This design was run with modified .lib files in place of the original ASAP7 PDK's. Gate delays, capacitances and power were changed (see the excerpt below), so these are not the results of the original ASAP7. The PDK's .lef, .gds and wire RC files are unchanged.

`config.mk`:
```
export PLATFORM = asap7
export DESIGN_NAME = rv32i_mem_arbiter
export DESIGN_NICKNAME = d
export VERILOG_FILES = /design/src/rtl/rv32i_mem_pkg.sv /design/src/rtl/rv32i_arb_pick.sv /design/src/rtl/rv32i_mem_arbiter.sv
export SDC_FILE = /design/constraint.sdc
export NUM_CORES = 1
export LEC_CHECK = 0
export BUFFER_PORTS_ARGS = -buffer_cell BUFx2_ASAP7_75t_R
export CORE_UTILIZATION = 32
export CORNER = WC
export CTS_CLUSTER_DIAMETER = 8
export DETAILED_ROUTE_END_ITERATION = 8
export GPL_TIMING_DRIVEN = 1
export HOLD_SLACK_MARGIN = 12.0
export PLACE_DENSITY = 0.88
export SLEW_MARGIN = 25
export SYNTH_ARGS = -nofsm -noshare
export SYNTH_HDL_FRONTEND = slang
export SYNTH_SLANG_ARGS = --single-unit
export WC_NLDM_LIB_FILES = /design/modified/asap7sc7p5t_AO_RVT_SS_nldm_211120.lib /design/modified/asap7sc7p5t_INVBUF_RVT_SS_nldm_220122.lib /design/modified/asap7sc7p5t_OA_RVT_SS_nldm_211120.lib /design/modified/asap7sc7p5t_SIMPLE_RVT_SS_nldm_211120.lib /design/modified/asap7sc7p5t_SEQ_RVT_SS_nldm_220123.lib
```
`constraint.sdc`:
```
# times in ps, capacitances in fF
create_clock -name clk -period 840 [get_ports clk]
set_input_delay 126 -clock clk [delete_from_list [all_inputs] [get_ports clk]]
set_output_delay 126 -clock clk [all_outputs]
set_load 5 [all_outputs]
```
`src/rtl/rv32i_mem_pkg.sv`:
```
// Shared types and helpers for the unified-memory arbiter.
//   owner_t : which requester owns the response slot next cycle
//   resp_t  : registered response descriptor (owner, read/write tag, error)
//   out_of_range() : true when a byte address lies beyond the SRAM
package rv32i_mem_pkg;

    localparam int WORD_W = 32;
    localparam int BE_W   = 4;

    typedef enum logic [1:0] {
        OWN_NONE = 2'd0,
        OWN_IF   = 2'd1,
        OWN_LS   = 2'd2
    } owner_t;

    typedef struct packed {
        owner_t owner;
        logic   is_read;
        logic   err;
    } resp_t;

    // Any set bit above the word-address field means the access misses the SRAM.
    function automatic logic out_of_range(input logic [WORD_W-1:0] addr, input int addr_w);
        return (addr >> (addr_w + 2)) != '0;
    endfunction

endpackage

```
`src/rtl/rv32i_arb_pick.sv`:
```
// Combinational requester pick with a fetch starvation guard.
//   clk, reset_n    : clock, asynchronous active-low reset
//   if_req, ls_req  : fetch / load-store requests
//   if_gnt, ls_gnt  : one-hot (or zero) grants, same cycle as the requests
// Load/store normally wins; once fetch has been turned away MAX_WAIT cycles
// in a row it takes the next contested cycle.
module rv32i_arb_pick #(
    parameter int MAX_WAIT = 4
) (
    input  logic clk,
    input  logic reset_n,
    input  logic if_req,
    input  logic ls_req,
    output logic if_gnt,
    output logic ls_gnt
);

    localparam logic [3:0] MAX_WAIT_C = 4'(MAX_WAIT);

    logic [3:0] wait_cnt_reg;
    logic [3:0] wait_cnt_next;
    logic       starved;

    assign starved = (wait_cnt_reg == MAX_WAIT_C);

    always_comb begin
        if_gnt        = 1'b0;
        ls_gnt        = 1'b0;
        wait_cnt_next = wait_cnt_reg;

        if (if_req && ls_req) begin
            if (starved) begin
                if_gnt = 1'b1;
            end else begin
                ls_gnt = 1'b1;
            end
        end else begin
            if_gnt = if_req;
            ls_gnt = ls_req;
        end

        // Count only uninterrupted denials; a grant or a withdrawn request restarts it.
        if (!if_req || if_gnt) begin
            wait_cnt_next = '0;
        end else if (!starved) begin
            wait_cnt_next = wait_cnt_reg + 4'd1;
        end
    end

    always_ff @(posedge clk or negedge reset_n) begin
        if (!reset_n) begin
            wait_cnt_reg <= '0;
        end else begin
            wait_cnt_reg <= wait_cnt_next;
        end
    end

endmodule

```
`src/rtl/rv32i_mem_arbiter.sv`:
```
// Shares one single-port synchronous word SRAM between instruction fetch and
// load/store.
//   clk, reset_n                      : clock, asynchronous active-low reset
//   if_req/if_addr -> if_gnt          : fetch request and same-cycle grant
//   if_rvalid/if_rdata/if_err         : fetch response, cycle after grant
//   ls_req/ls_we/ls_be/ls_addr/ls_wdata -> ls_gnt : load/store request, grant
//   ls_rvalid/ls_rdata/ls_err         : load response / store error pulse
//   mem_en/mem_we/mem_be/mem_addr/mem_wdata, mem_rdata : SRAM port
module rv32i_mem_arbiter
    import rv32i_mem_pkg::*;
#(
    parameter int ADDR_W   = 12,
    parameter int MAX_WAIT = 4
) (
    input  logic              clk,
    input  logic              reset_n,
    input  logic              if_req,
    input  logic [31:0]       if_addr,
    output logic              if_gnt,
    output logic              if_rvalid,
    output logic [31:0]       if_rdata,
    output logic              if_err,
    input  logic              ls_req,
    input  logic              ls_we,
    input  logic [3:0]        ls_be,
    input  logic [31:0]       ls_addr,
    input  logic [31:0]       ls_wdata,
    output logic              ls_gnt,
    output logic              ls_rvalid,
    output logic [31:0]       ls_rdata,
    output logic              ls_err,
    output logic              mem_en,
    output logic              mem_we,
    output logic [3:0]        mem_be,
    output logic [ADDR_W-1:0] mem_addr,
    output logic [31:0]       mem_wdata,
    input  logic [31:0]       mem_rdata
);

    logic  if_oor;
    logic  ls_oor;
    logic  sel_oor;
    logic  granted;
    resp_t resp_reg;
    resp_t resp_next;
    logic  unused_addr_lsbs;

    // Byte offset within the word is irrelevant to a word SRAM.
    assign unused_addr_lsbs = ^{if_addr[1:0], ls_addr[1:0]};

    rv32i_arb_pick #(
        .MAX_WAIT (MAX_WAIT)
    ) u_pick (
        .clk     (clk),
        .reset_n (reset_n),
        .if_req  (if_req),
        .ls_req  (ls_req),
        .if_gnt  (if_gnt),
        .ls_gnt  (ls_gnt)
    );

    assign if_oor  = out_of_range(if_addr, ADDR_W);
    assign ls_oor  = out_of_range(ls_addr, ADDR_W);
    assign granted = if_gnt | ls_gnt;
    assign sel_oor = ls_gnt ? ls_oor : if_oor;

    // SRAM drive: an out-of-range grant still gets a response, but never
    // touches the array, so out-of-range stores are silently dropped.
    always_comb begin
        mem_en    = granted & ~sel_oor;
        mem_we    = ls_gnt & ls_we;
        mem_be    = (ls_gnt && ls_we) ? ls_be : 4'hF;
        mem_addr  = ls_gnt ? ls_addr[ADDR_W+1:2] : if_addr[ADDR_W+1:2];
        mem_wdata = ls_wdata;
    end

    always_comb begin
        resp_next.owner   = OWN_NONE;
        resp_next.is_read = 1'b0;
        resp_next.err     = 1'b0;
        if (ls_gnt) begin
            resp_next.owner   = OWN_LS;
            resp_next.is_read = ~ls_we;
            resp_next.err     = ls_oor;
        end else if (if_gnt) begin
            resp_next.owner   = OWN_IF;
            resp_next.is_read = 1'b1;
            resp_next.err     = if_oor;
        end
    end

    // Reset discards any read still in flight.
    always_ff @(posedge clk or negedge reset_n) begin
        if (!reset_n) begin
            resp_reg <= '{owner: OWN_NONE, is_read: 1'b0, err: 1'b0};
        end else begin
            resp_reg <= resp_next;
        end
    end

    // Response routing; read data is forced to zero on errors and when idle.
    always_comb begin
        if_rvalid = (resp_reg.owner == OWN_IF);
        if_err    = if_rvalid & resp_reg.err;
        if_rdata  = (if_rvalid && !resp_reg.err) ? mem_rdata : '0;
        ls_rvalid = (resp_reg.owner == OWN_LS) & resp_reg.is_read;
        ls_err    = (resp_reg.owner == OWN_LS) & resp_reg.err;
        ls_rdata  = (ls_rvalid && !resp_reg.err) ? mem_rdata : '0;
    end

endmodule
```
`asap7_excerpts/config.mk`:
```
# From asap7/config.mk (excerpt)
# The design's config.mk overrides what is set with ?=.
export DONT_USE_CELLS          = *x1p*_ASAP7* *xp*_ASAP7*
export DONT_USE_CELLS          += SDF* ICG*
export PLACE_DENSITY ?= 0.60
export MIN_ROUTING_LAYER       ?= M2
export MIN_CLK_ROUTING_LAYER   ?= M4
export MAX_ROUTING_LAYER       ?= M7
```
`asap7_excerpts/tech.lef`:
```
# From asap7/lef/asap7_tech_1x_201209.lef (excerpt)
LAYER M1
  TYPE ROUTING ;
  DIRECTION VERTICAL ;
  PITCH 0.036 ;
  WIDTH 0.018 ;
END M1
LAYER M2
  TYPE ROUTING ;
  DIRECTION HORIZONTAL ;
  WIDTH 0.018 ;
  PITCH 0.045 0.036 ;
END M2
LAYER M3
  TYPE ROUTING ;
  DIRECTION VERTICAL ;
  PITCH 0.036 ;
  WIDTH 0.018 ;
END M3
LAYER M4
  TYPE ROUTING ;
  DIRECTION HORIZONTAL ;
  PITCH 0.048 ;
  WIDTH 0.024 ;
END M4
LAYER M5
  TYPE ROUTING ;
  DIRECTION VERTICAL ;
  PITCH 0.048 ;
  WIDTH 0.024 ;
END M5
LAYER M6
  TYPE ROUTING ;
  DIRECTION HORIZONTAL ;
  PITCH 0.064 ;
  WIDTH 0.032 ;
END M6
LAYER M7
  TYPE ROUTING ;
  DIRECTION VERTICAL ;
  PITCH 0.064 ;
  WIDTH 0.032 ;
  TYPE ROUTING ;
  DIRECTION VERTICAL ;
END M7
# From asap7/lef/asap7sc7p5t_28_R_1x_220121a.lef (excerpt)
SITE asap7sc7p5t
  CLASS CORE ;
  SIZE 0.054 BY 0.270 ;
END asap7sc7p5t
```
`asap7_excerpts/setRC.tcl`:
```
# From asap7/setRC.tcl (excerpt)
# kohm/um and fF/um, for estimates until the routed wires are extracted.
set_layer_rc -layer M2 -resistance 4.62311E-02 -capacitance 1.84542E-01
set_layer_rc -layer M3 -resistance 3.63251E-02 -capacitance 1.53955E-01
set_layer_rc -layer M4 -resistance 2.03083E-02 -capacitance 1.89434E-01
set_layer_rc -layer M5 -resistance 1.93005E-02 -capacitance 1.71593E-01
set_layer_rc -layer M6 -resistance 1.18619E-02 -capacitance 1.76146E-01
set_layer_rc -layer M7 -resistance 1.25311E-02 -capacitance 1.47030E-01
set_wire_rc -signal -resistance 3.23151E-02 -capacitance 1.73323E-01
set_wire_rc -clock -resistance 5.13971E-02 -capacitance 1.44549E-01
```
`asap7_excerpts/modified/cells.lib`:
```
/* Modified .lib (not the original ASAP7 values) */
/* An excerpt, not the whole library; the values are the modified ones that the flow read. It holds,
   for a selection of cell families, the type with the most total area after synthesis of the first
   run. Some cells of the worst setup path after synthesis of the first run are included. Delay
   tables are given for some arcs of that path, cut to the rows and columns near its slews and
   loads. Where several tables fit an arc's edges, the slowest sets its delay; tables that set no
   delay on this path are left out. The other tables are samples, cut to their first index points.
   Units and nominal conditions, the same in each file, are given once. Other cells, attributes and
   tables are omitted. */
/* /design/modified/asap7sc7p5t_AO_RVT_SS_nldm_211120.lib (modified) */
library (asap7sc7p5t_AO_RVT_SS_nldm_211120) {
  delay_model : table_lookup;
  capacitive_load_unit (1,ff);
  leakage_power_unit : "1pW";
  time_unit : "1ps";
  voltage_unit : "1V";
  nom_voltage : 0.63;
  lu_table_template (delay_template_7x7_x1) {
    variable_1 : input_net_transition;
    variable_2 : total_output_net_capacitance;
  }
  cell (AO21x1_ASAP7_75t_R) {
    area : 0.08748;
    leakage_power () {
      value : 1850.86;
    }
    pin (Y) {
      direction : output;
      function : "(A1 * A2) + (B)";
      timing () {
        related_pin : "A1";
        timing_sense : positive_unate;
        timing_type : combinational;
        cell_rise (delay_template_7x7_x1) {
          index_1 ("5, 10");
          index_2 ("0.72, 1.44");
          values ( \
            "26.0022, 31.5353", \
            "27.3328, 32.8692" \
          );
        }
      }
    }
    pin (A1) {
      direction : input;
      capacitance : 0.581392;
    }
    pin (A2) {
      direction : input;
      capacitance : 0.596925;
    }
    pin (B) {
      direction : input;
      capacitance : 0.597929;
    }
  }
}
/* /design/modified/asap7sc7p5t_INVBUF_RVT_SS_nldm_220122.lib (modified) */
library (asap7sc7p5t_INVBUF_RVT_SS_nldm_211120) {
  lu_table_template (delay_template_7x7_x1) {
    variable_1 : input_net_transition;
    variable_2 : total_output_net_capacitance;
  }
  power_lut_template (power_template_7x7_x1) {
    variable_1 : input_transition_time;
    variable_2 : total_output_net_capacitance;
  }
  cell (BUFx2_ASAP7_75t_R) {
    area : 0.0729;
    leakage_power () {
      value : 1150.4;
    }
    pin (Y) {
      direction : output;
      function : "A";
      timing () {
        related_pin : "A";
        timing_sense : positive_unate;
        timing_type : combinational;
        cell_rise (delay_template_7x7_x1) {
          index_1 ("5, 10");
          index_2 ("1.44, 2.88");
          values ( \
            "31.9733, 38.9133", \
            "34.4585, 41.4295" \
          );
        }
      }
      internal_power () {
        related_pin : "A";
        rise_power (power_template_7x7_x1) {
          index_1 ("5, 10");
          index_2 ("1.44, 2.88");
          values ( \
            "0.178014, 0.186122", \
            "0.175553, 0.18339" \
          );
        }
      }
    }
    pin (A) {
      direction : input;
      capacitance : 0.501435;
    }
  }
  cell (INVx1_ASAP7_75t_R) {
    area : 0.04374;
    leakage_power () {
      value : 799.089;
    }
    pin (Y) {
      direction : output;
      function : "!A";
      timing () {
        related_pin : "A";
        timing_sense : negative_unate;
        timing_type : combinational;
        cell_rise (delay_template_7x7_x1) {
          index_1 ("5, 10");
          index_2 ("0.72, 1.44");
          values ( \
            "13.1156, 19.3028", \
            "15.4513, 21.6811" \
          );
        }
      }
    }
    pin (A) {
      direction : input;
      capacitance : 0.572978;
    }
  }
}
/* /design/modified/asap7sc7p5t_OA_RVT_SS_nldm_211120.lib (modified) */
library (asap7sc7p5t_OA_RVT_SS_nldm_211120) {
  lu_table_template (delay_template_7x7_x1) {
    variable_1 : input_net_transition;
    variable_2 : total_output_net_capacitance;
  }
  cell (OA22x2_ASAP7_75t_R) {
    area : 0.1458;
    leakage_power () {
      value : 2146.92;
    }
    pin (Y) {
      direction : output;
      function : "(A1 * B1) + (A1 * B2) + (A2 * B1) + (A2 * B2)";
    }
    pin (A1) {
      direction : input;
      capacitance : 0.444848;
    }
    pin (A2) {
      direction : input;
      capacitance : 0.47842;
    }
    pin (B1) {
      direction : input;
      capacitance : 0.40546;
    }
    pin (B2) {
      direction : input;
      capacitance : 0.451739;
    }
  }
  cell (OAI22x1_ASAP7_75t_R) {
    area : 0.1458;
    pin (Y) {
      direction : output;
      function : "(!A1 * !A2) + (!B1 * !B2)";
      timing () {
        related_pin : "A2";
        timing_sense : negative_unate;
        timing_type : combinational;
        when : "(!A1 * B1 * !B2)";
        cell_rise (delay_template_7x7_x1) {
          index_1 ("40, 80");
          index_2 ("2.88, 5.76");
          values ( \
            "57.4836, 83.4729", \
            "73.7216, 102.348" \
          );
        }
      }
    }
    pin (A1) {
      direction : input;
      capacitance : 0.868008;
    }
    pin (A2) {
      direction : input;
      capacitance : 0.989815;
    }
    pin (B1) {
      direction : input;
      capacitance : 0.792153;
    }
    pin (B2) {
      direction : input;
      capacitance : 0.913854;
    }
  }
}
/* /design/modified/asap7sc7p5t_SIMPLE_RVT_SS_nldm_211120.lib (modified) */
library (asap7sc7p5t_SIMPLE_RVT_SS_nldm_211120) {
  lu_table_template (delay_template_7x7_x1) {
    variable_1 : input_net_transition;
    variable_2 : total_output_net_capacitance;
  }
  power_lut_template (power_template_7x7_x1) {
    variable_1 : input_transition_time;
    variable_2 : total_output_net_capacitance;
  }
  cell (AND3x1_ASAP7_75t_R) {
    area : 0.08748;
    leakage_power () {
      value : 1613.35;
    }
    pin (Y) {
      direction : output;
      function : "(A * B * C)";
      timing () {
        related_pin : "A";
        timing_sense : positive_unate;
        timing_type : combinational;
        cell_rise (delay_template_7x7_x1) {
          index_1 ("5, 10");
          index_2 ("0.72, 1.44");
          values ( \
            "45.6318, 53.9329", \
            "47.3543, 55.6065" \
          );
        }
      }
      internal_power () {
        related_pin : "C";
        rise_power (power_template_7x7_x1) {
          index_1 ("5, 10, 20");
          index_2 ("0.72, 1.44");
          values ( \
            "0.0735016, 0.076233", \
            "0.0717475, 0.0744182", \
            "0.0693041, 0.0718056" \
          );
        }
      }
    }
    pin (A) {
      direction : input;
      capacitance : 0.576101;
    }
    pin (B) {
      direction : input;
      capacitance : 0.53669;
    }
    pin (C) {
      direction : input;
      capacitance : 0.53586;
    }
  }
  cell (NAND2x1_ASAP7_75t_R) {
    area : 0.08748;
    leakage_power () {
      value : 703.731;
    }
    pin (Y) {
      direction : output;
      function : "(!A) + (!B)";
      timing () {
        related_pin : "A";
        timing_sense : negative_unate;
        timing_type : combinational;
        cell_rise (delay_template_7x7_x1) {
          index_1 ("5, 10");
          index_2 ("0.72, 1.44, 2.88");
          values ( \
            "15.2472, 20.0818, 29.5474", \
            "16.9219, 21.7981, 31.303" \
          );
        }
      }
    }
    pin (A) {
      direction : input;
      capacitance : 0.989642;
    }
    pin (B) {
      direction : input;
      capacitance : 0.989155;
    }
  }
  cell (OR3x1_ASAP7_75t_R) {
    area : 0.08748;
    pin (Y) {
      direction : output;
      function : "(A) + (B) + (C)";
      timing () {
        related_pin : "C";
        timing_sense : positive_unate;
        timing_type : combinational;
        cell_fall (delay_template_7x7_x1) {
          index_1 ("20, 40, 80");
          index_2 ("0.72, 1.44");
          values ( \
            "78.2298, 87.5603", \
            "84.4349, 93.7543", \
            "94.4061, 104.09" \
          );
        }
      }
    }
    pin (A) {
      direction : input;
      capacitance : 0.598605;
    }
    pin (B) {
      direction : input;
      capacitance : 0.556884;
    }
    pin (C) {
      direction : input;
      capacitance : 0.557452;
    }
  }
  cell (OR4x1_ASAP7_75t_R) {
    area : 0.10206;
    leakage_power () {
      value : 661.088;
    }
    pin (Y) {
      direction : output;
      function : "(A) + (B) + (C) + (D)";
      timing () {
        related_pin : "D";
        timing_sense : positive_unate;
        timing_type : combinational;
        cell_fall (delay_template_7x7_x1) {
          index_1 ("5, 10, 20, 40");
          index_2 ("0.72, 1.44, 2.88, 5.76");
          values ( \
            "96.1307, 106.771, 123.897, 152.127", \
            "97.8681, 108.531, 125.597, 153.86", \
            "100.901, 111.579, 128.639, 156.896", \
            "106.287, 116.977, 134.024, 162.28" \
          );
        }
      }
    }
    pin (A) {
      direction : input;
      capacitance : 0.603847;
    }
    pin (B) {
      direction : input;
      capacitance : 0.555769;
    }
    pin (C) {
      direction : input;
      capacitance : 0.55138;
    }
    pin (D) {
      direction : input;
      capacitance : 0.572191;
    }
  }
  cell (TIEHIx1_ASAP7_75t_R) {
    area : 0.04374;
    leakage_power () {
      value : 1.00438;
    }
    pin (H) {
      direction : output;
      function : "1";
    }
  }
  cell (XOR2x2_ASAP7_75t_R) {
    area : 0.16038;
    leakage_power () {
      value : 2830.72;
    }
    pin (Y) {
      direction : output;
      function : "(A * !B) + (!A * B)";
      timing () {
        related_pin : "A";
        timing_sense : positive_unate;
        timing_type : combinational;
        when : "!B";
        cell_rise (delay_template_7x7_x1) {
          index_1 ("5, 10, 20");
          index_2 ("1.44, 2.88, 5.76");
          values ( \
            "28.185, 33.3946, 42.3707", \
            "29.4278, 34.6263, 43.596", \
            "31.5687, 36.767, 45.7222" \
          );
        }
      }
    }
    pin (A) {
      direction : input;
      capacitance : 0.974343;
    }
    pin (B) {
      direction : input;
      capacitance : 1.03633;
    }
  }
}
/* /design/modified/asap7sc7p5t_SEQ_RVT_SS_nldm_220123.lib (modified) */
library (asap7sc7p5t_SEQ_RVT_SS_nldm_220123) {
  lu_table_template (delay_template_7x7) {
    variable_1 : input_net_transition;
    variable_2 : total_output_net_capacitance;
  }
  power_lut_template (passive_power_template_7x1) {
    variable_1 : input_transition_time;
  }
  cell (DFFASRHQNx1_ASAP7_75t_R) {
    area : 0.37908;
    leakage_power () {
      value : 2682.94;
    }
    pin (QN) {
      direction : output;
      function : "IQN";
      timing () {
        related_pin : "CLK";
        timing_sense : non_unate;
        timing_type : rising_edge;
        cell_rise (delay_template_7x7) {
          index_1 ("5, 10");
          index_2 ("0.72, 1.44");
          values ( \
            "67.1159, 74.3523", \
            "68.7553, 76.0048" \
          );
        }
      }
    }
    pin (CLK) {
      direction : input;
      capacitance : 0.394924;
      internal_power () {
        when : "(!D * !RESETN * !SETN * !QN)";
        rise_power (passive_power_template_7x1) {
          index_1 ("5, 10, 20");
          values ( \
            "0.299298, 0.297081, 0.29357" \
          );
        }
      }
    }
    pin (D) {
      direction : input;
      capacitance : 0.480308;
    }
    pin (RESETN) {
      direction : input;
      capacitance : 0.640663;
    }
    pin (SETN) {
      direction : input;
      capacitance : 0.934033;
    }
    ff (IQN,IQNN) {
      clear : "!SETN";
      clocked_on : "CLK";
      next_state : "!D";
      preset : "!RESETN";
    }
  }
}
```
# results with the modified .lib
; Cells and area after synthesis of the first run, for the excerpt's cell types
[synth_cell_usage]
columns = cell, n, area_um2
row1 = AND3x1, 53, 4.636
row2 = BUFx2, 45, 3.280
row3 = DFFASRHQNx1, 8, 3.033
row4 = AO21x1, 13, 1.137
row5 = OR4x1, 11, 1.123
row6 = OR3x1, 8, 0.700
row7 = INVx1, 8, 0.350
row8 = XOR2x2, 2, 0.321
row9 = NAND2x1, 2, 0.175
row10 = OA22x2, 1, 0.146
row11 = OAI22x1, 1, 0.146
row12 = TIEHIx1, 1, 0.044
row13 = other types (6), 39, 3.499
row14 = all cells, 192, 18.590

; Cell delays on the worst setup path before layout of the first run
; Ideal clock, no wire load.
[synth_launch]
path_kind = in2out
input_arrival_ps = 126.0
[synth_path_arcs]
columns = cell, pins, edge_in_out, input_transition_ps, output_load_fF, cell_delay_ps, t_out_ps
row1 = OR4x1, D->Y, fall->fall, 0.0, 0.56, 92.0, 218.0
row2 = OR3x1, C->Y, fall->fall, 34.9, 0.57, 80.9, 298.9
row3 = OR4x1, D->Y, fall->fall, 29.6, 1.47, 114.5, 413.5
row4 = OAI22x1, A2->Y, fall->rise, 51.4, 5.00, 81.8, 495.3
[synth_capture]
t_arrival_ps = 495.3
t_required_ps = 714.0
path_slack_ps = 218.7

# results with the modified .lib
==> results of run 1 <==
## kinds of logic (layout without fill, tap and decap cells)
kind of cell | after synthesis | in the layout | synth area share, %
and+or+nand+nor | 109 | 109 | 52.5
buffers and inverters | 55 | 204 | 20.3
AOI/OAI and AO/OA | 17 | 17 | 8.94
DFF | 8 | 8 | 16.3
xor gates and xnor gates | 2 | 2 | 1.73
other | 1 | 8 | 0.235
## synth_stat cells
cell and instances:
AO21x1_ASAP7_75t_R 13, OR3x1_ASAP7_75t_R 8, OR4x1_ASAP7_75t_R 11, NAND2x1_ASAP7_75t_R 2, BUFx2_ASAP7_75t_R 45, BUFx3_ASAP7_75t_R 1, XOR2x2_ASAP7_75t_R 2, OAI21x1_ASAP7_75t_R 1
INVx2_ASAP7_75t_R 1, TIEHIx1_ASAP7_75t_R 1, AO32x1_ASAP7_75t_R 1, DFFASRHQNx1_ASAP7_75t_R 8, OA22x2_ASAP7_75t_R 1, OAI22x1_ASAP7_75t_R 1, AND2x2_ASAP7_75t_R 34, AND3x1_ASAP7_75t_R 53
INVx1_ASAP7_75t_R 8, NAND2x2_ASAP7_75t_R 1
## cell usage in the layout (no fill, tap or decap), types with 2 or more instances in the layout
cell type	Yosys	final
AND2x2_ASAP7_75t_R	34	34
AND3x1_ASAP7_75t_R	53	53
OR3x1_ASAP7_75t_R	8	8
AO21x1_ASAP7_75t_R	13	13
OR4x1_ASAP7_75t_R	11	11
NAND2x1_ASAP7_75t_R	2	2
XOR2x2_ASAP7_75t_R	2	2
INVx1_ASAP7_75t_R	8	8
TIEHIx1_ASAP7_75t_R	1	8
BUFx2_ASAP7_75t_R	45	195
DFFASRHQNx1_ASAP7_75t_R	8	8
## layer usage
| metal | vias to the layer above | track usage, % | share of wire [%] |
|---|---|---|---|
| M7 | - | 0 | 0 |
| M6 | 2 | 2.72 | 2.1 |
| M5 | 36 | 3.14 | 6.7 |
| M4 | 73 | 8.12 | 24 |
| M3 | 272 | 16.2 | 36 |
| M2 | 1118 | 17.7 | 31 |
| M1 | 928 | - | - |
## worst paths after layout
kind	start	end
max in group asynchronous	reset_n	resp_reg[2]
worst min-delay path	reset_n	u_pick.wait_cnt_reg[1]
worst max register to register	u_pick.wait_cnt_reg[1]	resp_reg[0]
min in group clk	if_req	u_pick.wait_cnt_reg[1]
worst max-delay path	if_addr[22]	mem_en
worst min register to register	u_pick.wait_cnt_reg[2]	u_pick.wait_cnt_reg[2]
## power breakdown
| part | switching [W] | internal, W | leakage, nW |
|---|---|---|---|
| combinational | 0.0000127 | 0.0000128 | 340 |
| sequential | 0.000000341 | 0.00000914 | 11.7 |
| clock | 0.00000249 | 0.00000364 | 1.73 |
## per-stage QoR
step	instance area (sq um)	total power, W	setup WS, ps
after floorplan	18.9	0.0000286	219
after global placement	31.1	0.0000353	130
after detailed placement	31.1	0.0000355	127
after CTS	31.3	0.0000415	125
after global routing	31.3	0.0000426	111
final	31.3	0.0000415	128
## final cells by class
cell class	count	area (sq um)	share of cell area (%)
Clock buffer	3	0.219	0.698
Inverter	9	0.408	1.30
Multi-Input combinational cell	128	11.7	37.5
Sequential cell	8	3.03	9.68
Tap cell	54	1.57	5.03
Tie cell	8	0.350	1.12
Timing Repair Buffer	192	14.0	44.7
==> flow_summary.json, run 1 <==
{
  "run_status": "completed",
  "synthesis.yosys.warnings": 1,
  "worstPathMaxFanout": 2,
  "crit_path_max_incr_delay_ps": 118,
  "placement_rows": 27,
  "final.min_clock_period_ps": 712,
  "unrepaired_setup_endpoints_after_global_routing": "false",
  "number_of_placed_instances_taps_included": 399,
  "insertedDiodeCount": 0,
  "cts_repair_resize_count": 0,
  "wl_m2_microns": 235,
  "totalWireLength_microns": 764,
  "worstPathCellList": "BUFx2 > OR4x1 > OR3x1 > OR4x1 > OAI22x1 > BUFx2",
  "data_arrival_at_the_endpoint_of_the_critical_path_ps": 586,
  "m3RoutedLength_microns": 273,
  "grt_pass1_wl_microns": 1100,
  "slew_violations": 0,
  "worst_ep_required_time_ps": 714,
  "die_width_microns": 9.62,
  "synthesis.area_sq_um": 18.6,
  "syn_to_final_growth_pct": 68.5,
  "synth_cell_types": 18,
  "final.setup_skew_ps": 3.90,
  "yosysSeqAreaShare_pct": 16.3,
  "die-height_microns": 9.62,
  "peakVddDrop_mv": 0.317,
  "timing_worst_setup_path_type": "input port to primary output",
  "drt-pass1-iter-count": 4,
  "initial_cell_density_of_the_core_pct": 33.7,
  "clk_root_buffer_cell": "BUFx2_ASAP7_75t_R",
  "amount_of_wire_on_m4_after_detailed_routing_microns": 187,
  "fillerInstances": 303,
  "floorplan.io_pins": 257,
  "endpoint_kind": "primary output",
  "grt_start_max_net_pins": 34,
  "worst_setup_path_start_kind": "input port",
  "fin_nets": 487,
  "clkLatencyLatePin_ps": 72,
  "detailroute.via_count": 2429,
  "synth_area_per_cell_sq_um": 0.0968,
  "wl_per_cell_microns": 1.90,
  "worst_path_max_delay_cell": "OR4x1_ASAP7_75t_R",
  "yosys-top-cells-area": "AND3x1_ASAP7_75t_R 25%, BUFx2_ASAP7_75t_R 18%, DFFASRHQNx1_ASAP7_75t_R 16%, AND2x2_ASAP7_75t_R 16%, AO21x1_ASAP7_75t_R 6.1%",
  "timing.critical_path.buf_inv": 2,
  "type_of_the_worst_min_delay_path": "input port to asynchronous set/reset pin",
  "finish.utilization_pct": 56.8,
  "timing.critical_path.max_delay_family": "simple AND/OR/NAND/NOR gates",
  "critical_path_cell_count": 6,
  "detail_route.vias_per_cell": 6.04,
  "cts_made_buffers": 3,
  "grt_pass1_vias": 2413,
  "ff2ff_path_depth": 5,
  "post-synth-top-area-fraction_pct": 24.9,
  "post_route_cells_drive_above_1_share_pct": 67.2,
  "netlist.top_cell.by_area": "AND3x1_ASAP7_75t_R",
  "r2r_slack_ps": 390,
  "final.hold.worst_slack_ps": 60.2,
  "p_leak_nw": 354,
  "post_cts_hold_buffer_count": 0,
  "remaining_drc_errors": 0,
  "layout.cells.non_filler": 402,
  "postRouteAntennaNets": 0,
  "fp.dieArea_sq_um": 92.6,
  "placer_s_final_routability_congestion_estimate": 0.657,
  "power-per-cell-area_nw_per_um2": 1320,
  "cts_max_level": 1,
  "synth-seq-cells": 8,
  "timing.fmax_ghz": 1.40,
  "fin_crit_sh_pct": 84.8,
  "timing_worst_slew_pin_value_ps": 224,
  "timing.max_slew.rel_slack_pct": 30.0,
  "buffer_levels_on_the_longest_clock_path": 2,
  "netlist_instances": 192,
  "clock_sink_count": 8,
  "cts_tree": "done",
  "max_cap_viol_count": 0,
  "finalHoldViolCount": 0,
  "number_of_i_o_port_buffers": 188,
  "drtIter0Drc": 53,
  "gr-usage-all-layers_pct": 9.42,
  "area_of_the_core_sq_um": 55.1,
  "gr-total-overflow": 0,
  "detailedPlacementHpwl_microns": 677,
  "worst_setup_hold_path_clk_slew_ps": 27,
  "setup_total_negative_slack_ps": 0,
  "postCtsSetupBuffers": 0,
  "setup_violations": 0
}
Power figures use the tool's default switching activity.
==> run 2, diff against run 1 <==
--- a/config.mk
+++ b/config.mk
@@ -5,14 +5,15 @@
 export SDC_FILE = /design/constraint.sdc
 export NUM_CORES = 1
 export LEC_CHECK = 0
+export ABC_AREA = 1
 export BUFFER_PORTS_ARGS = -buffer_cell BUFx2_ASAP7_75t_R
-export CORE_UTILIZATION = 32
+export CORE_UTILIZATION = 35
 export CORNER = WC
 export CTS_CLUSTER_DIAMETER = 8
 export DETAILED_ROUTE_END_ITERATION = 8
 export GPL_TIMING_DRIVEN = 1
 export HOLD_SLACK_MARGIN = 12.0
-export PLACE_DENSITY = 0.88
+export PLACE_DENSITY = 0.83
 export SLEW_MARGIN = 25
 export SYNTH_ARGS = -nofsm -noshare
 export SYNTH_HDL_FRONTEND = slang
==> constraint.sdc (replaced) <==
# times in ps, capacitances in fF
create_clock -name clk -period 680 [get_ports clk]
set_input_delay 102 -clock clk [delete_from_list [all_inputs] [get_ports clk]]
set_output_delay 102 -clock clk [all_outputs]
set_load 5 [all_outputs]
# results with the modified .lib
==> run 2 against run 1 <==
Net effect: via count increased by 3.1%; synthesized area increased by 39%; non-clock buffer count increased by 8; hold slack got worse by 23 ps; synthesized cell count increased by 42%; critical path type is now flop to primary output; critical endpoint is now ls_rdata[12]; largest power group unchanged.
==> flow_summary.json, run 2 <==
{
  "run_status": "completed",
  "detail_route.vias_per_cell": 4.98,
  "synthesis.area_sq_um": 25.8,
  "netlist.top_cell.by_area": "NOR2x1_ASAP7_75t_R",
  "power-per-cell-area_nw_per_um2": 1560,
  "worst_ep_required_time_ps": 578,
  "slew_violations": 0,
  "fin_nets": 580,
  "worstPathCellList": "AND3x4 > NAND2x2 > BUFx6f > NOR2x1 > BUFx2",
  "timing.max_slew.rel_slack_pct": 48.7,
  "p_sw_w": 0.0000262,
  "synth_cell_types": 25,
  "cts_max_level": 1,
  "total_power_w": 0.0000613,
  "layout_common_cells": "197 x BUFx2_ASAP7_75t_R, 75 x NOR2x1_ASAP7_75t_R, 62 x INVx1_ASAP7_75t_R",
  "combinationalPowerShare_pct": 68.3,
  "initial_cell_density_of_the_core_pct": 36.1,
  "critical_path_cell_count": 5,
  "use_m3_pct": 13.1,
  "postRouteAntennaNets": 0,
  "gr-total-overflow": 0,
  "final.min_clock_period_ps": 629,
  "finish.utilization_pct": 54.9,
  "insertedDiodeCount": 0,
  "timing.critical_path.max_delay_family": "simple AND/OR/NAND/NOR gates",
  "endpoint_kind": "primary output",
  "cts_made_buffers": 3,
  "timing_worst_setup_path_type": "flop to primary output",
  "number_of_i_o_port_buffers": 188,
  "grt_start_max_net_pins": 19,
  "fillerInstances": 414,
  "crit_path_max_incr_delay_ps": 104,
  "finalHoldViolCount": 0,
  "die_width_microns": 10.6,
  "p_leak_nw": 353,
  "timing.critical_path.buf_inv": 2,
  "totalWireLength_microns": 704,
  "synth-seq-cells": 8,
  "die-height_microns": 10.6,
  "worst_setup_path_start_kind": "flop",
  "gr-usage-all-layers_pct": 7.59,
  "fin_crit_sh_pct": 92.6,
  "timing_worst_slew_pin_value_ps": 164,
  "setup_violations": 0,
  "worstPathMaxFanout": 15,
  "finalWorstSetupSlack_ps": 50.6,
  "detailedPlacementHpwl_microns": 673,
  "grt_pass1_wl_microns": 1120,
  "cell_internal_pwr_w": 0.0000347,
  "ff2ff_path_depth": 8,
  "netlist_instances": 272,
  "worst_setup_hold_path_clk_slew_ps": 27,
  "area_of_the_core_sq_um": 71.4,
  "peakVddDrop_mv": 0.477,
  "post-synth-top-area-fraction_pct": 25.5,
  "drtIter0Drc": 18,
  "synthesis.yosys.warnings": 1,
  "dp_slack_ps": 87.2,
  "crit_start": "resp_reg[2]",
  "drt-pass1-iter-count": 2,
  "sw_frac_of_total_pct": 42.8,
  "timing.fmax_ghz": 1.59,
  "buffer_levels_on_the_longest_clock_path": 2,
  "leading_cell_type_in_the_layout_fill_and_taps_excluded": "BUFx2_ASAP7_75t_R",
  "synth_area_per_cell_sq_um": 0.0948,
  "detailroute.via_count": 2504,
  "clock_sink_count": 8,
  "grt.busiest_layer": "M2",
  "final.setup_skew_ps": 4.11,
  "wl_per_cell_microns": 1.40,
  "grt_use_m4_pct": 5.99,
  "fp.dieArea_sq_um": 112,
  "placement_rows": 31,
  "grt_use_m2_pct": 13.7,
  "synth_commonest_cells": "75 x NOR2x1_ASAP7_75t_R, 62 x INVx1_ASAP7_75t_R, 32 x BUFx2_ASAP7_75t_R",
  "p_seq_share_pct": 19.4,
  "max_cap_viol_count": 0,
  "synth_most_common_cell": "NOR2x1_ASAP7_75t_R",
  "type_of_the_worst_min_delay_path": "input port to asynchronous set/reset pin",
  "data_arrival_at_the_endpoint_of_the_critical_path_ps": 527,
  "placer_s_final_routability_congestion_estimate": 0.574,
  "syn_to_final_growth_pct": 52.2,
  "setup_total_negative_slack_ps": 0,
  "grt_pass1_vias": 2620,
  "remaining_drc_errors": 0,
  "synth-main-ff-cell": "DFFASRHQNx1_ASAP7_75t_R",
  "cts_repair_resize_count": 0,
  "yosysSeqAreaShare_pct": 11.8,
  "clockPowerShare_pct": 12.3,
  "worstReg2RegStart": "u_pick.wait_cnt_reg[3]",
  "floorplan.io_pins": 257,
  "unrepaired_setup_endpoints_after_global_routing": "false",
  "clk_root_buffer_cell": "BUFx2_ASAP7_75t_R",
  "cts_tree": "done",
  "post_route_cells_drive_above_1_share_pct": 52.4,
  "async_flop_share_pct": 100,
  "yosys-top-cells-area": "NOR2x1_ASAP7_75t_R 25%, DFFASRHQNx1_ASAP7_75t_R 12%, INVx1_ASAP7_75t_R 11%, NAND2x1_ASAP7_75t_R 10%, BUFx2_ASAP7_75t_R 9.0%",
  "clkLatencyLatePin_ps": 71,
  "final.hold.worst_slack_ps": 37.2,
  "worst_path_max_delay_cell": "DFFASRHQNx1_ASAP7_75t_R"
}
[run 2: power groups by stage]
stage	logic (W)	registers, W	clock network [W]
final	0.0000418	0.0000119	0.00000753
after global routing	0.0000435	0.0000119	0.00000832
after CTS	0.0000413	0.0000119	0.00000766
after detailed placement	0.0000413	0.0000122	0
after global placement	0.0000409	0.0000121	0
after floorplan	0.0000326	0.0000121	0
[run 2: area by class of cell]
type / instances / area [sq um] / share of cell area [%]
tie: 8 / 0.350 / 0.892
tap: 62 / 1.81 / 4.61
sequential: 8 / 3.03 / 7.73
timing repair buffer: 200 / 14.9 / 37.9
inverter: 66 / 2.99 / 7.62
multi-input combinational: 156 / 16.0 / 40.7
clock buffer: 3 / 0.219 / 0.558
[run 2: cell families (layout without fill, tap and decap cells)]
family | after synthesis | count (layout) | synth area share, %
AND/OR/NAND/NOR | 138 | 138 | 54.1
other | 1 | 8 | 0.170
AO/OA/AOI/OAI | 18 | 18 | 7.81
flip-flops | 8 | 8 | 11.8
buffers and inverters | 107 | 269 | 26.2
[run 2: repair_timing]
item	CTS	global route
hold buffers	0	0
setup buffers	0	6
endpoints found under the setup margin	0	2
[run 2: worst paths after layout]
path                                               end  slack (ps)
worst max register to register             resp_reg[0]         303
min in group clk                           resp_reg[2]          82
worst min-delay path            u_pick.wait_cnt_reg[2]          37
max in group asynchronous                  resp_reg[3]         622
worst min register to register  u_pick.wait_cnt_reg[3]         113
worst max-delay path                      ls_rdata[12]          51
[run 2: worst register-to-register path, delay by kind of cell (launching register included)]
family        cells  stage delay [ps]
flops             1               97
simple gates      6              167
buf+inv           2               87
[run 2: through the flow]
stage | instances | area [sq um]
3_3_place_gp | 494 | 38.5
5_1_grt | 503 | 39.2
2_1_floorplan | 279 | 26.1
6_report | 503 | 39.2
4_1_cts | 497 | 38.8
3_5_place_dp | 494 | 38.5
[run 2: per-layer routing]
| metal | vias to the layer above | routed length (microns) |
|---|---|---|
| M3 | 210 | 256 |
| M6 | 2 | 12 |
| M4 | 100 | 157 |
| M7 | - | 0 |
| M5 | 28 | 63 |
| M1 | 1066 | - |
| M2 | 1098 | 213 |
==> run 3, diff against run 2 <==
--- a/config.mk
+++ b/config.mk
@@ -11,7 +11,7 @@
 export CORNER = WC
 export CTS_CLUSTER_DIAMETER = 8
 export DETAILED_ROUTE_END_ITERATION = 8
-export GPL_TIMING_DRIVEN = 1
+export GPL_TIMING_DRIVEN = 0
 export HOLD_SLACK_MARGIN = 12.0
 export PLACE_DENSITY = 0.83
 export SLEW_MARGIN = 25
==> constraint.sdc (replaced) <==
# times in ps, capacitances in fF
create_clock -name clk -period 775 [get_ports clk]
set_input_delay 116.25 -clock clk [delete_from_list [all_inputs] [get_ports clk]]
set_output_delay 116.25 -clock clk [all_outputs]
set_load 5 [all_outputs]
# results with the modified .lib
==> run 3 against run 2 <==
Net effect: clock power fell by 13%; sequential share of layout area fell by 0.86 points; clock skew fell by 0.54 ps; design area rose by 13%; critical path type unchanged; combinational power rose by 11%; utilization rose by 6.9 points.
==> flow_summary.json, run 3 (synthesis gave the netlist of run 2 again) <==
{
  "timing_worst_setup_path_type": "flop to primary output",
  "run_status": "completed",
  "drtIter0Drc": 21,
  "wl_per_cell_microns": 1.46,
  "worst_ep_required_time_ps": 659,
  "worstReg2RegStart": "u_pick.wait_cnt_reg[3]",
  "finalInstanceArea_sq_um": 44.1,
  "sw_frac_of_total_pct": 43.9,
  "worst_setup_path_start_kind": "flop",
  "timing.max_slew.rel_slack_pct": 68.3,
  "crit_path_max_incr_delay_ps": 99,
  "power-per-cell-area_nw_per_um2": 1430,
  "remaining_drc_errors": 0,
  "fp.dieArea_sq_um": 112,
  "final.hold.worst_slack_ps": 52.4,
  "critical_path_cell_count": 9,
  "crit_start": "u_pick.wait_cnt_reg[3]",
  "clk_root_buffer_cell": "BUFx2_ASAP7_75t_R",
  "unrepaired_setup_endpoints_after_global_routing": "false",
  "setup_total_negative_slack_ps": 0,
  "insertedDiodeCount": 0,
  "drt-pass1-iter-count": 3,
  "die_width_microns": 10.6,
  "critPathCapture": "mem_be[0]",
  "p_seq_share_pct": 16.5,
  "setup_violations": 0,
  "detailedPlacementHpwl_microns": 807,
  "clockPowerShare_pct": 10.4,
  "endpoint_kind": "primary output",
  "cts_made_buffers": 3,
  "fillerInstances": 418,
  "slew_violations": 0,
  "fin_nets": 641,
  "max_cap_viol_count": 0,
  "timing.critical_path.buf_inv": 3,
  "post_route_cells_drive_above_1_share_pct": 58.2,
  "worst_path_max_delay_cell": "DFFASRHQNx1_ASAP7_75t_R",
  "clock_sink_count": 8,
  "critical-path-top-cell-by-count": "NAND2x2_ASAP7_75t_R",
  "final.min_clock_period_ps": 621,
  "post_cts_hold_buffer_count": 0,
  "p_sw_w": 0.0000278,
  "combinationalPowerShare_pct": 73.1,
  "final.setup_skew_ps": 3.57,
  "clkLatencyLatePin_ps": 71,
  "timing_worst_slew_pin_value_ps": 101,
  "worstPathMaxFanout": 10,
  "detailroute.via_count": 2778,
  "gr-total-overflow": 0,
  "worstPathCellList": "INVx3 > NOR2x2 > NAND2x2 > NAND2x2 > NAND2x2 > BUFx12f > AND2x6 > NAND2x2 > BUFx2",
  "finalHoldViolCount": 0,
  "leading_cell_type_in_the_layout_fill_and_taps_excluded": "BUFx2_ASAP7_75t_R",
  "type_of_the_worst_min_delay_path": "input port to asynchronous set/reset pin",
  "data_arrival_at_the_endpoint_of_the_critical_path_ps": 505,
  "place_area_sq_um": 43.9,
  "cts_repair_resize_count": 0,
  "timing.critical_path.max_delay_family": "simple AND/OR/NAND/NOR gates",
  "cts_tree": "done",
  "fin_crit_sh_pct": 80.1,
  "initial_cell_density_of_the_core_pct": 36.1,
  "die-height_microns": 10.6,
  "buffer_levels_on_the_longest_clock_path": 2,
  "placement_rows": 31,
  "detail_route.vias_per_cell": 4.93,
  "floorplan.io_pins": 257,
  "totalWireLength_microns": 822,
  "area_of_the_core_sq_um": 71.4,
  "gr-usage-all-layers_pct": 8.67,
  "cell_internal_pwr_w": 0.0000351,
  "syn_to_final_growth_pct": 71.3,
  "worst_setup_hold_path_clk_slew_ps": 26,
  "r2r_slack_ps": 390,
  "p_leak_nw": 397,
  "postRouteAntennaNets": 0,
  "number_of_i_o_port_buffers": 220,
  "layout_common_cells": "255 x BUFx2_ASAP7_75t_R, 75 x NOR2x1_ASAP7_75t_R, 62 x INVx1_ASAP7_75t_R",
  "timing.fmax_ghz": 1.61,
  "grt_pass1_vias": 2944,
  "postCtsSetupBuffers": 0,
  "ff2ff_path_depth": 8,
  "end_of_the_worst_register_to_register_path": "resp_reg[0]",
  "cts_max_level": 1,
  "grt_start_max_net_pins": 12,
  "peakVddDrop_mv": 0.391,
  "placer_s_final_routability_congestion_estimate": 0.573,
  "grt_pass1_wl_microns": 1270
}
## run 3: stage by stage
step,instances,utilization [%],power [W],setup slack (ps)
final,564,61.8,0.0000633,154
after global routing,564,61.8,0.0000656,131
after CTS,564,61.8,0.0000638,150
after detailed placement,561,61.5,0.0000573,196
after global placement,561,61.5,0.0000570,198
after floorplan,279,-,0.0000393,284
## run 3: worst min path at each step
stage	from	to	slack, ps	cells after the start
2_1_floorplan	reset_n	resp_reg[0]	91	0
3_3_place_gp	u_pick.wait_cnt_reg[3]	u_pick.wait_cnt_reg[3]	111	2
3_5_place_dp	u_pick.wait_cnt_reg[3]	u_pick.wait_cnt_reg[3]	117	2
4_1_cts	reset_n	u_pick.wait_cnt_reg[1]	52	1
5_1_grt	reset_n	u_pick.wait_cnt_reg[1]	50	1
6_report	reset_n	u_pick.wait_cnt_reg[1]	52	1
## run 3: power groups by stage
stage | clock network, W | logic, W | registers, W
floorplan | 0 | 0.0000286 | 0.0000106
global placement | 0 | 0.0000463 | 0.0000106
detailed placement | 0 | 0.0000467 | 0.0000107
CTS | 0.00000667 | 0.0000467 | 0.0000104
global route | 0.00000710 | 0.0000480 | 0.0000105
finish | 0.00000658 | 0.0000463 | 0.0000104
## run 3: area by class of cell
| cell class | instances | area, sq um | area share (%) |
|---|---|---|---|
| timing repair buffer | 220 | 16.0 | 36.3 |
| sequential | 8 | 3.03 | 6.87 |
| clock buffer | 3 | 0.219 | 0.495 |
| buffer | 41 | 3.76 | 8.52 |
| inverter | 66 | 2.99 | 6.77 |
| multi-input combinational | 156 | 16.0 | 36.1 |
| tie | 8 | 0.350 | 0.793 |
| tap | 62 | 1.81 | 4.10 |
## run 3: routing by layer
| layer | track usage (%) | wire [microns] | part of all wire (%) | up-vias |
|---|---|---|---|---|
| M7 | 0 | 0 | 0 | - |
| M5 | 6.72 | 110 | 13 | 0 |
| M3 | 15.3 | 318 | 39 | 275 |
| M4 | 5.00 | 151 | 18 | 121 |
| M1 | - | - | - | 1188 |
| M6 | 0 | 0 | 0 | 0 |
| M2 | 16.0 | 242 | 29 | 1194 |
